==> src/rtl/mips_run_controller.sv <==
// mips_run_controller
// Run sequencer between the board clock/reset and the MIPS core. After a
// start request it holds the core in reset for RESET_CYCLES cycles. It then
// enables the core and counts the cycles it runs. It stops the core when the
// cycle budget is used up or when an external halt is requested.
//
// Ports
//   clock        system clock, rising edge
//   reset        asynchronous, active-high controller reset
//   start        level; begins a run when sampled in IDLE or DONE
//   halt_req     level; stops the core when sampled in RUN
//   core_reset   reset to the core, active-high
//   core_run     clock enable to the core
//   cycle_count  cycles core_run has been high in the current run
//   done         high while in DONE
//   state        IDLE=0, HOLD=1, RUN=2, DONE=3 (debug)
module mips_run_controller #(
  parameter int RESET_CYCLES = 2,
  parameter int MAX_CYCLES   = 16,
  parameter int CNT_W        = 32
) (
  input  logic             clock,
  input  logic             reset,
  input  logic             start,
  input  logic             halt_req,
  output logic             core_reset,
  output logic             core_run,
  output logic [CNT_W-1:0] cycle_count,
  output logic             done,
  output logic [1:0]       state
);

  if (RESET_CYCLES < 1 || RESET_CYCLES > 255) begin : g_bad_reset_cycles
    $error("mips_run_controller: RESET_CYCLES must be in 1..255");
  end
  if (CNT_W < 1 || MAX_CYCLES < 0 ||
      (CNT_W < 63 && longint'(MAX_CYCLES) > ((longint'(1) << CNT_W) - 1))) begin : g_bad_max_cycles
    $error("mips_run_controller: MAX_CYCLES does not fit in CNT_W bits");
  end

  typedef enum logic [1:0] {
    S_IDLE = 2'd0,
    S_HOLD = 2'd1,
    S_RUN  = 2'd2,
    S_DONE = 2'd3
  } state_t;

  localparam logic [7:0]     HOLD_LOAD = 8'(RESET_CYCLES - 1);
  localparam logic [CNT_W:0] MAX_W     = (CNT_W+1)'(MAX_CYCLES);

  // Increment that sticks at all-ones instead of wrapping (unlimited budget).
  function automatic logic [CNT_W-1:0] sat_inc(input logic [CNT_W-1:0] v);
    return (&v) ? v : v + CNT_W'(1);
  endfunction

  // True when this RUN cycle is the last one the budget allows.
  function automatic logic budget_hit(input logic [CNT_W-1:0] v);
    return (MAX_CYCLES != 0) && (({1'b0, v} + (CNT_W+1)'(1)) == MAX_W);
  endfunction

  state_t           st, st_nxt;
  logic [7:0]       hold, hold_nxt;
  logic [CNT_W-1:0] cnt, cnt_nxt;

  always_ff @(posedge clock or posedge reset) begin
    if (reset) begin
      st         <= S_IDLE;
      hold       <= 8'd0;
      cnt        <= '0;
      core_reset <= 1'b1;
      core_run   <= 1'b0;
      done       <= 1'b0;
    end else begin
      st         <= st_nxt;
      hold       <= hold_nxt;
      cnt        <= cnt_nxt;
      // Output flops are loaded from the next-state decode so that they
      // always match the state register without a combinational tail.
      core_reset <= (st_nxt == S_IDLE) || (st_nxt == S_HOLD);
      core_run   <= (st_nxt == S_RUN);
      done       <= (st_nxt == S_DONE);
    end
  end

  always_comb begin
    st_nxt   = st;
    hold_nxt = hold;
    cnt_nxt  = cnt;
    case (st)
      S_IDLE, S_DONE: begin
        if (start) begin
          st_nxt   = S_HOLD;
          hold_nxt = HOLD_LOAD;
          cnt_nxt  = '0;
        end
      end
      S_HOLD: begin
        if (hold == 8'd0) st_nxt = S_RUN;
        else              hold_nxt = hold - 8'd1;
      end
      S_RUN: begin
        // The exit cycle still counts as a run cycle.
        cnt_nxt = sat_inc(cnt);
        if (halt_req || budget_hit(cnt)) st_nxt = S_DONE;
      end
      default: st_nxt = S_IDLE;
    endcase
  end

  assign cycle_count = cnt;
  assign state       = st;

endmodule
==> config.mk <==
export PLATFORM = asap7
export DESIGN_NAME = mips_run_controller
export DESIGN_NICKNAME = d
export VERILOG_FILES = /design/src/rtl/mips_run_controller.sv
export SDC_FILE = /design/constraint.sdc
export NUM_CORES = 1
export LEC_CHECK = 0
export BUFFER_PORTS_ARGS = -buffer_cell BUFx2_ASAP7_75t_R
export CORE_MARGIN = 1
export CORE_UTILIZATION = 40
export CORNER = TC
export CTS_CLUSTER_DIAMETER = 30
export CTS_CLUSTER_SIZE = 16
export DETAILED_ROUTE_END_ITERATION = 10
export PLACE_DENSITY = 0.58
export REMOVE_ABC_BUFFERS = 1
export SKIP_CTS_REPAIR_TIMING = 1
export SYNTH_ARGS = -nofsm -noshare
export SYNTH_HDL_FRONTEND = slang
export SYNTH_SLANG_ARGS = --single-unit
==> constraint.sdc <==
# times in ps, capacitances in fF
create_clock -name clock -period 490 [get_ports clock]
set_input_delay 98 -clock clock [delete_from_list [all_inputs] [get_ports clock]]
set_output_delay 98 -clock clock [all_outputs]
set_load 10 [all_outputs]
Yosys cells after proc, flatten, opt, wreduce, memory -nomap -nowiden. Cells that the tools add are included.

Flip-flop bits (word level): 45. Input port bits: 4. Output and inout port bits: 37. Word-level logic and storage cells: 40.

Add/sub/neg operators: 3. Equality and inequality tests: 10. Multiplexer cells: 10. Reduce and logical (&&, ||, !) cells: 11.

Operators by type and width (count): $mux 32 (2); $pmux 32 s2 (1); $add 32x1->33 const B (1); $eq 33x5->1 const B (1); $add 32x1->32 const B (1); $reduce_and 32->1 (1); $mux 8 (2); $pmux 8 s2 (1); $eq 2x2->1 const B (4); $logic_not 8->1 (1); $sub 8x1->8 const B (1); $mux 2 (3); $ne 2x2->1 const B (3); $pmux 2 s3 (1); $reduce_and 3->1 (2); $eq 2x1->1 const B (2); $logic_not 2->1 (2); $reduce_bool 2->1 (2); $logic_or 1x1->1 (2); $reduce_or 2->1 (1).

Logic depth before layout (Yosys ltp). Gate-level depths: netlist of the first run.

Depth after elaboration: 7. Depth in mapped cells: 9. Gate-level depth less buffers: 7.

Worst setup path after synthesis of the first run. No wires, ideal clock.

Path type: register to register. From: register cnt[3] (netlist: cycle_count[3]). To: register done. Setup time: 24.5 ps. Arrival time: 372.6 ps. Required time: 465.5 ps. Path slack: 93.0 ps. Cell stages (with the launch flop): 9. Period minus slack after synthesis: 397.0 ps. Cells stage by stage: DFFASRHQNx1 OR4x1 BUFx2 OR3x2 OR3x2 XNOR2x1 OR5x1 OR5x1 AOI21x1.

Longest elaborated chain between the ends: 6.

RTL lines: start: declaration (line 63) `logic [CNT_W-1:0] cnt, cnt_nxt;`; start signal: assignment (line 76) `cnt <= cnt_nxt;`; $add 32x1->33 (line 58) `return (MAX_CYCLES != 0) && (({1'b0, v} + (CNT_W+1)'(1)) == MAX_W);`; $eq 33x5->1 (line 58); $logic_or 1x1->1 (line 104) `if (halt_req || budget_hit(cnt)) st_nxt = S_DONE;`; $mux 2 (line 104); $pmux 2 s3 (line 89) `case (st)`; $eq 2x2->1 (line 81) `done <= (st_nxt == S_DONE);`; end signal: assignment (line 81); end: declaration (line 29) `output logic done,`.

Every way passes these cells. A chain may end at the register's enable or synchronous reset.

Worst setup path after layout of the first run.
From: register cnt[10] (netlist: cycle_count[10]). To: register st[0] (netlist: state[0]).

Longest elaborated chain between the ends: 5.

RTL lines: $add 32x1->33 (line 58); $eq 33x5->1 (line 58); $logic_or 1x1->1 (line 104); $mux 2 (line 104); $pmux 2 s3 (line 89); net st_nxt[0] (line 61) `state_t st, st_nxt;`; end signal: assignment (line 74) `st <= st_nxt;`; end: declaration (line 61).

The timed path passes the listed nets, and every way through them passes these cells.

==> results of run 1 <==
path summary, 6_finish.rpt:
| kind | depth (start not counted) | slack (ps) | end |
|---|---|---|---|
| min reg2reg | 1 | 57 | hold[7] |
| max | 7 | 61 | state[0] |
| min in group clock | 2 | 48 | state[1] |
| min | 2 | 48 | cycle_count[27] |
| max reg2reg | 7 | 61 | state[0] |
| max in group asynchronous | 3 | 343 | cycle_count[12] |
where the power goes:
| group | internal [mW] | total (mW) | switching (mW) |
|---|---|---|---|
| clock network | 0.0144 | 0.0517 | 0.0373 |
| registers | 0.0903 | 0.103 | 0.0124 |
| logic | 0.0531 | 0.156 | 0.103 |
| total | 0.158 | 0.311 | 0.153 |
worst max-delay path: stages (launching register included):
cell	delay, ps
DFFASRHQNx1	88
OR3x1	42
OR5x1	85
OR3x1	52
AO211x2	26
OR5x1	43
OR5x1	60
NAND2x1	16
logic make-up after synthesis:
group / share of synthesized area
simple gates: 0.2571
compound gates: 0.2272
buf+inv: 0.07213
flops: 0.4077
xor+xnor: 0.03484
other cells: 0.001045
metal layers:
layer  vias to the layer above  share of wire  global-route usage  wire length [um]
M4                          28          0.088             0.02192                85
M6                           0              0                   0                 0
M7                           -              0                   0                 0
M5                           0          0.024             0.01879                23
M2                        1903           0.40              0.1949               386
M1                        1222              -                   -                 -
M3                         180           0.48              0.1546               467
flip-flops by register name, indices dropped and copies added, names as in the netlist:
name         count
state            2
core_run         1
core_reset       1
cycle_count     32
done             1
hold             8
metrics by stage:
stage / utilization / setup slack (ps) / hold slack, ps / cell area, um^2
CTS: 0.4830 / 62.05 / 45.14 / 48.99
finish: 0.4830 / 61.20 / 47.75 / 48.99
global route: 0.4830 / 51.44 / 42.82 / 48.99
global placement: 0.4770 / 67.56 / 57.25 / 48.38
detailed placement: 0.4770 / 66.36 / 57.83 / 48.38
floorplan: - / 42.51 / 55.87 / 42.85
synthesized netlist by cell type:
cell type	n	area, um^2
AND2x2	11	0.9623
AND3x1	7	0.6124
AND4x1	2	0.2041
AND5x1	3	0.3499
AO211x2	1	0.2333
AO21x1	20	1.750
AO22x1	3	0.3937
AO32x1	9	1.050
AOI21x1	10	1.166
AOI22x1	1	0.1458
BUFx2	9	0.6561
BUFx4f	1	0.1166
BUFx6f	1	0.1458
DFFASRHQNx1	45	17.06
INVx1	48	2.100
NAND2x1	18	1.575
NAND3x1	1	0.1604
NOR2x1	7	0.6124
NOR3x1	3	0.4811
OA211x2	3	0.3499
OA21x2	16	1.633
OA31x2	1	0.2187
OAI21x1	17	1.983
OAI22x1	4	0.5832
OR2x2	9	0.7873
OR3x1	22	1.925
OR3x2	2	0.2041
OR4x1	18	1.837
OR4x2	1	0.1166
OR5x1	8	0.9331
TIEHIx1	1	0.04374
XNOR2x1	1	0.1750
XNOR2x2	8	1.283
final cells by class:
| class | instances | share of cell area |
|---|---|---|
| timing repair buffer | 45 | 0.06845 |
| tap | 74 | 0.04405 |
| multi-input combinational | 206 | 0.4435 |
| tie | 45 | 0.04018 |
| clock buffer | 6 | 0.008929 |
| clock inverter | 2 | 0.003571 |
| sequential | 45 | 0.3482 |
| inverter | 48 | 0.04315 |
==> impl_metrics.yaml, run 1 <==
cells_and_area:
  syn2layout_area_growth_pct: 17.07
  antenna_cells: 0
  drive_above_1_share: 0.2670
  mostFrequentLayoutCells: "INVx1 (47), BUFx2 (46), DFFASRHQNx1 (45), TIEHIx1 (45), OR3x1 (22)"
  nets: 400
  nFillCells: 571
  layout_commonest_cell: "INVx1"
  multi_input_area_um2: 21.72
  seqCellArea_um2: 17.06
  instances_no_fill: 471
power_and_ir_drop:
  peakVddDrop_v: 0.003518
  cellLeakagePower_nw: 38.31
  power.density_cell_area_nw_per_um2: 6346
  power_mw: 0.3109
floorplanning:
  die_area_um2: 149.5
  row_count: 37
  start_util: 0.4126
  core_area_um2: 101.4
  io_pins: 41
  die_w_um: 12.23
  fp.dieH_um: 12.23
drt:
  vias_per_cell: 7.076
  drtIter0Drc: 90
  postRouteAntennaNets: 0
  drc_errors: 0
  dr.pass1.iters: 4
  wire_per_inst_um: 2.045
  num_vias: 3333
  finalWirelength_um: 963
global_route:
  grt_pass1_vias: 3019
  gr-total-overflow: 0
  grt_pass1_wl_um: 1533
  grt_max_degree: 29
  grt_usage: 0.07976
cts:
  cts-root-buf: "BUFx2"
  clockBufferDepth: 2
  h-tree-depth: 2
  cts_buffers: 5
  cts.sinks: 45
  insertion_delay_ps: 59
  cts_tree: "built"
  clkTransAtPathRegs_ps: 44
timing:
  tightest_slew_ps: 119.1
  relSlewSlack: 0.6278
  fin_crit_sh: 0.8751
  rsz0062_at_grt: "no"
  finalSetupViolCount: 0
  skew_ps: 6.609
  fin_crit_ps: 428.8
  timing.fmax_mhz: 2332
  fin_setup_tns_ps: 0
  drv_slew: 0
  hold_viol_final: 0
setup_path:
  startpoint_type: "flip-flop"
  path_class: "flip-flop to flip-flop"
  end_kind: "flip-flop"
  startpoint: "cycle_count[10]"
  crit_arrival_ps: 470
  critical_path_peak_fanout: 10
  reg2reg_from: "cycle_count[10]"
  cp.required_ps: 531
synthesis:
  ys_warn_count: 1
  synth.distinct_cells: 33
  avgSynthCellArea_um2: 0.1345
  syn_inst: 311
  ys_seq_area_frac: 0.4077
  ys_ff_latch: 45
  syn-cell-area_um2: 41.85
hold_path:
  min_path_type: "input port to asynchronous set/reset pin"
job:
  drv_cap: 0
placement:
  gp_congestion: 0.5653
  io_buffers: 40
  post-dp-hpwl_um: 719.1
  place_inst: 463
run_status:
  status: "finished, final reports clean"
Power figures use the tool's default switching activity.
==> run 2, diff against run 1 <==
--- a/config.mk
+++ b/config.mk
@@ -6,13 +6,15 @@
 export NUM_CORES = 1
 export LEC_CHECK = 0
 export BUFFER_PORTS_ARGS = -buffer_cell BUFx2_ASAP7_75t_R
+export CELL_PAD_IN_SITES_DETAIL_PLACEMENT = 2
+export CELL_PAD_IN_SITES_GLOBAL_PLACEMENT = 2
 export CORE_MARGIN = 1
-export CORE_UTILIZATION = 40
+export CORE_UTILIZATION = 39
 export CORNER = TC
-export CTS_CLUSTER_DIAMETER = 30
+export CTS_CLUSTER_DIAMETER = 20
 export CTS_CLUSTER_SIZE = 16
 export DETAILED_ROUTE_END_ITERATION = 10
-export PLACE_DENSITY = 0.58
+export PLACE_DENSITY = 0.8
 export REMOVE_ABC_BUFFERS = 1
 export SKIP_CTS_REPAIR_TIMING = 1
 export SYNTH_ARGS = -nofsm -noshare
==> run 2 against run 1 <==
Clock skew decreased by 0.92 ps. Sequential share of layout area about the same. Highest routed layer unchanged. Largest power group unchanged. First-iteration DRC count grew 10%. Critical endpoint is now done. Critical path depth unchanged.
==> impl_metrics.yaml, run 2 (same netlist as run 1, synthesis figures left out) <==
job:
  drv_cap: 0
run_status:
  status: "finished, final reports clean"
timing:
  finalSetupViolCount: 0
  skew_ps: 5.690
  rsz0062_at_grt: "no"
  fin_setup_tns_ps: 0
  fin_crit_ps: 438.1
  worst_slack_ps: 51.92
  relSlewSlack: 0.6103
  fin_crit_sh: 0.8940
  tightest_slew_ps: 124.7
  timing.fmax_mhz: 2283
  hold_viol_final: 0
  drv_slew: 0
setup_path:
  crit_arrival_ps: 477
  end_kind: "flip-flop"
  path_class: "flip-flop to flip-flop"
  startpoint_type: "flip-flop"
  cp.required_ps: 529
  critical_path_peak_fanout: 10
  rrSetupSlack_ps: 52
  ff2ff_path_depth: 7
  reg2reg_from: "cycle_count[10]"
  reg2reg_to: "done"
hold_path:
  hold_path_end: "state[1]"
  min_path_type: "input port to flip-flop"
  min_path_cells: 2
  min_from: "start"
cts:
  cts_buffers: 5
  clkTransAtPathRegs_ps: 45
  clockBufferDepth: 2
  cts.sinks: 45
  insertion_delay_ps: 58
  cts_tree: "built"
  cts-root-buf: "BUFx2"
  h-tree-depth: 2
floorplanning:
  die_w_um: 12.36
  fp.dieH_um: 12.36
  start_util: 0.3954
  io_pins: 41
  core_area_um2: 105.8
  die_area_um2: 152.7
  row_count: 38
global_route:
  grt_pass1_vias: 3134
  grt_pass1_wl_um: 1629
  gr-total-overflow: 0
  grt_max_degree: 26
  grt_usage: 0.08407
power_and_ir_drop:
  p_comb_frac: 0.504
  clockPowerShare: 0.166
  p_sw_frac: 0.4955
  power.density_cell_area_nw_per_um2: 6380
  cellLeakagePower_nw: 38.31
  switching_power_mw: 0.1550
  peakVddDrop_v: 0.003283
  pwr-share-seq: 0.330
  p_int_mw: 0.1578
placement:
  gp_congestion: 0.5543
  post-dp-hpwl_um: 789.4
  dp_slack_ps: 60.75
  io_buffers: 40
drt:
  dr.pass1.iters: 4
  m4WireLength_um: 72
  drtIter0Drc: 99
  m2Wirelength_um: 433
  wire_per_inst_um: 2.173
  drc_errors: 0
  finalWirelength_um: 1028
  num_vias: 3305
  postRouteAntennaNets: 0
  vias_per_cell: 6.987
  highest_layer: "M5"
  wl_m3_um: 497
cells_and_area:
  nFillCells: 724
  drive_above_1_share: 0.2670
  mostFrequentLayoutCells: "INVx1 (47), BUFx2 (46), DFFASRHQNx1 (45), TIEHIx1 (45), OR3x1 (22)"
  seqCellArea_um2: 17.06
  syn2layout_area_growth_pct: 17.21
  multi_input_area_um2: 21.72
  layout_commonest_cell: "INVx1"
  nets: 400
  antenna_cells: 0
  largest_register_ffs: 32
==> run 2: cell counts in the layout (fill, tap and decap cells not counted) <==
Identical to the previous run, type by type.
==> run 2: worst max-delay path by stage <==
stage | slack (ps) | end | from | cells after the start
6_report | 52 | done | cycle_count[10] | 7
5_1_grt | 43 | cycle_count[24] | cycle_count[10] | 7
4_1_cts | 56 | done | cycle_count[10] | 7
3_5_place_dp | 61 | done | cycle_count[10] | 7
3_3_place_gp | 67 | done | cycle_count[10] | 7
2_1_floorplan | 43 | cycle_count[25] | cycle_count[3] | 7
==> run 2: per-layer routing <==
layer | vias up | global-route usage
M7 | - | 0
M6 | 0 | 0
M5 | 0 | 0.01916
M4 | 22 | 0.01931
M3 | 156 | 0.1690
M2 | 1906 | 0.2024
M1 | 1221 | -
==> run 2: metrics by stage <==
step                      hold slack (ps)  utilization  cell area [um^2]  power, mW  std cells
after global placement              57.38       0.4577             48.43     0.2617        465
after global routing                45.43       0.4635             49.05     0.3271        473
final                               49.31       0.4635             49.05     0.3129        473
after CTS                           46.91       0.4635             49.05     0.3149        473
after detailed placement            58.95       0.4577             48.43     0.2642        465
after floorplan                     55.87            -             42.85     0.2379        344
==> run 2: area by class of cell <==
| class | instances | area share |
|---|---|---|
| multi-input cells | 206 | 0.4429 |
| flip-flops and latches | 45 | 0.3478 |
| repair buffers | 45 | 0.06837 |
| well taps | 76 | 0.04518 |
| inverters | 48 | 0.04310 |
| tie cells | 45 | 0.04013 |
| clock buffers | 6 | 0.008918 |
| clock inverters | 2 | 0.003567 |
==> run 2: power groups by stage <==
stage	clock [mW]	sequential (mW)	combinational, mW
2_1_floorplan	0	0.104	0.134
6_report	0.0521	0.103	0.158
3_5_place_dp	0	0.106	0.158
3_3_place_gp	0	0.106	0.156
5_1_grt	0.0561	0.105	0.166
4_1_cts	0.0532	0.103	0.158
==> run 2: critical path, stage by stage (launching register included) <==
cell         delay (ps)
DFFASRHQNx1          89
OR3x1                42
OR5x1                85
OR3x1                52
AO211x2              27
OR5x1                43
OR5x1                60
AOI21x1              17
==> run 3, diff against run 2 <==
--- a/config.mk
+++ b/config.mk
@@ -9,12 +9,12 @@
 export CELL_PAD_IN_SITES_DETAIL_PLACEMENT = 2
 export CELL_PAD_IN_SITES_GLOBAL_PLACEMENT = 2
 export CORE_MARGIN = 1
-export CORE_UTILIZATION = 39
+export CORE_UTILIZATION = 35
 export CORNER = TC
 export CTS_CLUSTER_DIAMETER = 20
 export CTS_CLUSTER_SIZE = 16
 export DETAILED_ROUTE_END_ITERATION = 10
-export PLACE_DENSITY = 0.8
+export PLACE_DENSITY = 0.76
 export REMOVE_ABC_BUFFERS = 1
 export SKIP_CTS_REPAIR_TIMING = 1
 export SYNTH_ARGS = -nofsm -noshare
==> constraint.sdc (replaced) <==
# times in ps, capacitances in fF
create_clock -name clock -period 390 [get_ports clock]
set_input_delay 78 -clock clock [delete_from_list [all_inputs] [get_ports clock]]
set_output_delay 78 -clock clock [all_outputs]
set_load 10 [all_outputs]
==> run 3 against run 2 <==
Design area up 9.7%. Hold slack worse by 15 ps. Maximum frequency up 13%. Critical endpoint is now cycle_count[2].
==> impl_metrics.yaml, run 3 (same netlist as run 1, synthesis figures left out) <==
run_status:
  status: "finished, final reports clean"
cts:
  clkTransAtPathRegs_ps: 25
  insertion_delay_ps: 58
  cts.sinks: 45
  clockBufferDepth: 2
  cts_tree: "built"
  cts-root-buf: "BUFx4"
  h-tree-depth: 2
  cts_buffers: 5
power_and_ir_drop:
  p_sw_frac: 0.4649
  power_mw: 0.4116
  peakVddDrop_v: 0.004742
  p_int_mw: 0.2202
  clockPowerShare: 0.185
  switching_power_mw: 0.1913
  p_comb_frac: 0.504
  cellLeakagePower_nw: 49.24
  power.density_cell_area_nw_per_um2: 7648
  pwr-share-seq: 0.311
cells_and_area:
  layout_commonest_cell: "BUFx3"
  fin_util: 0.4568
  syn2layout_area_growth_pct: 28.61
  design_area_um2: 53.81
  nets: 450
  mostFrequentLayoutCells: "BUFx3 (54), INVx1 (47), DFFASRHQNx1 (45), TIEHIx1 (45), BUFx2 (41)"
  largest_register_ffs: 32
  drive_above_1_share: 0.3520
  antenna_cells: 0
  instances_no_fill: 526
timing:
  drv_slew: 0
  skew_ps: 4.169
  rsz0062_at_grt: "yes"
  tightest_slew_ps: 103.4
  fin_setup_tns_ps: 0
  hold_slack_ps: 34.22
  fin_crit_ps: 386.5
  fin_crit_sh: 0.9910
  finalSetupViolCount: 0
  timing.fmax_mhz: 2587
  worst_slack_ps: 3.493
  relSlewSlack: 0.6768
  hold_viol_final: 0
job:
  drv_cap: 0
placement:
  gp_congestion: 0.5796
  dp_slack_ps: 2.004
  place_inst: 517
  post-dp-hpwl_um: 893.9
  io_buffers: 40
  postPlaceCellArea_um2: 52.81
floorplanning:
  fp.dieH_um: 12.93
  die_w_um: 12.93
  die_area_um2: 167.3
  start_util: 0.3552
  row_count: 40
  core_area_um2: 117.8
  io_pins: 41
drt:
  num_vias: 3497
  finalWirelength_um: 1117
  postRouteAntennaNets: 0
  drc_errors: 0
  drtIter0Drc: 60
  vias_per_cell: 6.648
  dr.pass1.iters: 3
  wire_per_inst_um: 2.124
setup_path:
  rrSetupSlack_ps: 3
  ff2ff_path_depth: 9
  crit_arrival_ps: 438
  path_class: "flip-flop to flip-flop"
  cp.required_ps: 442
  startpoint_type: "flip-flop"
  critical_path_peak_fanout: 9
  reg2reg_from: "cycle_count[8]"
  reg2reg_to: "cycle_count[2]"
  end_kind: "flip-flop"
hold_path:
  min_from: "start"
  hold_path_end: "state[1]"
  min_path_type: "input port to flip-flop"
  min_path_cells: 2
global_route:
  grt_max_degree: 24
  grt_pass1_wl_um: 1774
  grt_usage: 0.08405
  gr-total-overflow: 0
  grt_pass1_vias: 3477
## run 3: per-layer routing
| metal | routed length, um | track usage | part of all wire |
|---|---|---|---|
| M2 | 426 | 0.1725 | 0.38 |
| M3 | 611 | 0.1924 | 0.55 |
| M4 | 51 | 0.01972 | 0.046 |
| M5 | 27 | 0.02112 | 0.024 |
| M6 | 0 | 0 | 0 |
| M7 | 0 | 0 | 0 |
## run 3: power groups by stage
| stage | registers [mW] | clock network (mW) | logic (mW) |
|---|---|---|---|
| 6_report | 0.128 | 0.0761 | 0.207 |
| 5_1_grt | 0.130 | 0.0816 | 0.218 |
| 4_1_cts | 0.128 | 0.0779 | 0.208 |
| 3_5_place_dp | 0.131 | 0 | 0.208 |
| 3_3_place_gp | 0.131 | 0 | 0.203 |
| 2_1_floorplan | 0.131 | 0 | 0.168 |
## run 3: cell type report
class,instances,area (um^2)
Fill cell,800,63.99
Multi-Input combinational cell,206,21.80
Sequential cell,45,17.06
Timing Repair Buffer,95,7.786
Tap cell,80,2.333
Inverter,48,2.114
Tie cell,45,1.968
Clock buffer,7,0.7582
## run 3: how the worst max path moves through the flow
stage                     cells after the start              end  slack [ps]           start
after CTS                                     8  cycle_count[11]           1  cycle_count[9]
after detailed placement                      8  cycle_count[24]           2  cycle_count[2]
after floorplan                               7  cycle_count[25]         -57  cycle_count[3]
final                                         9   cycle_count[2]           3  cycle_count[8]
after global routing                          8         state[0]          -3  cycle_count[1]
after global placement                        8             done           4  cycle_count[2]
## run 3: critical path, stage by stage, from the launching register on
cell and delay [ps]:
DFFASRHQNx1 71, OR5x1 56, OR4x1 55, BUFx3 29, OR3x1 34, OAI21x1 27, BUFx3 36, OR3x1 25
NAND2x1 9, OA211x2 36
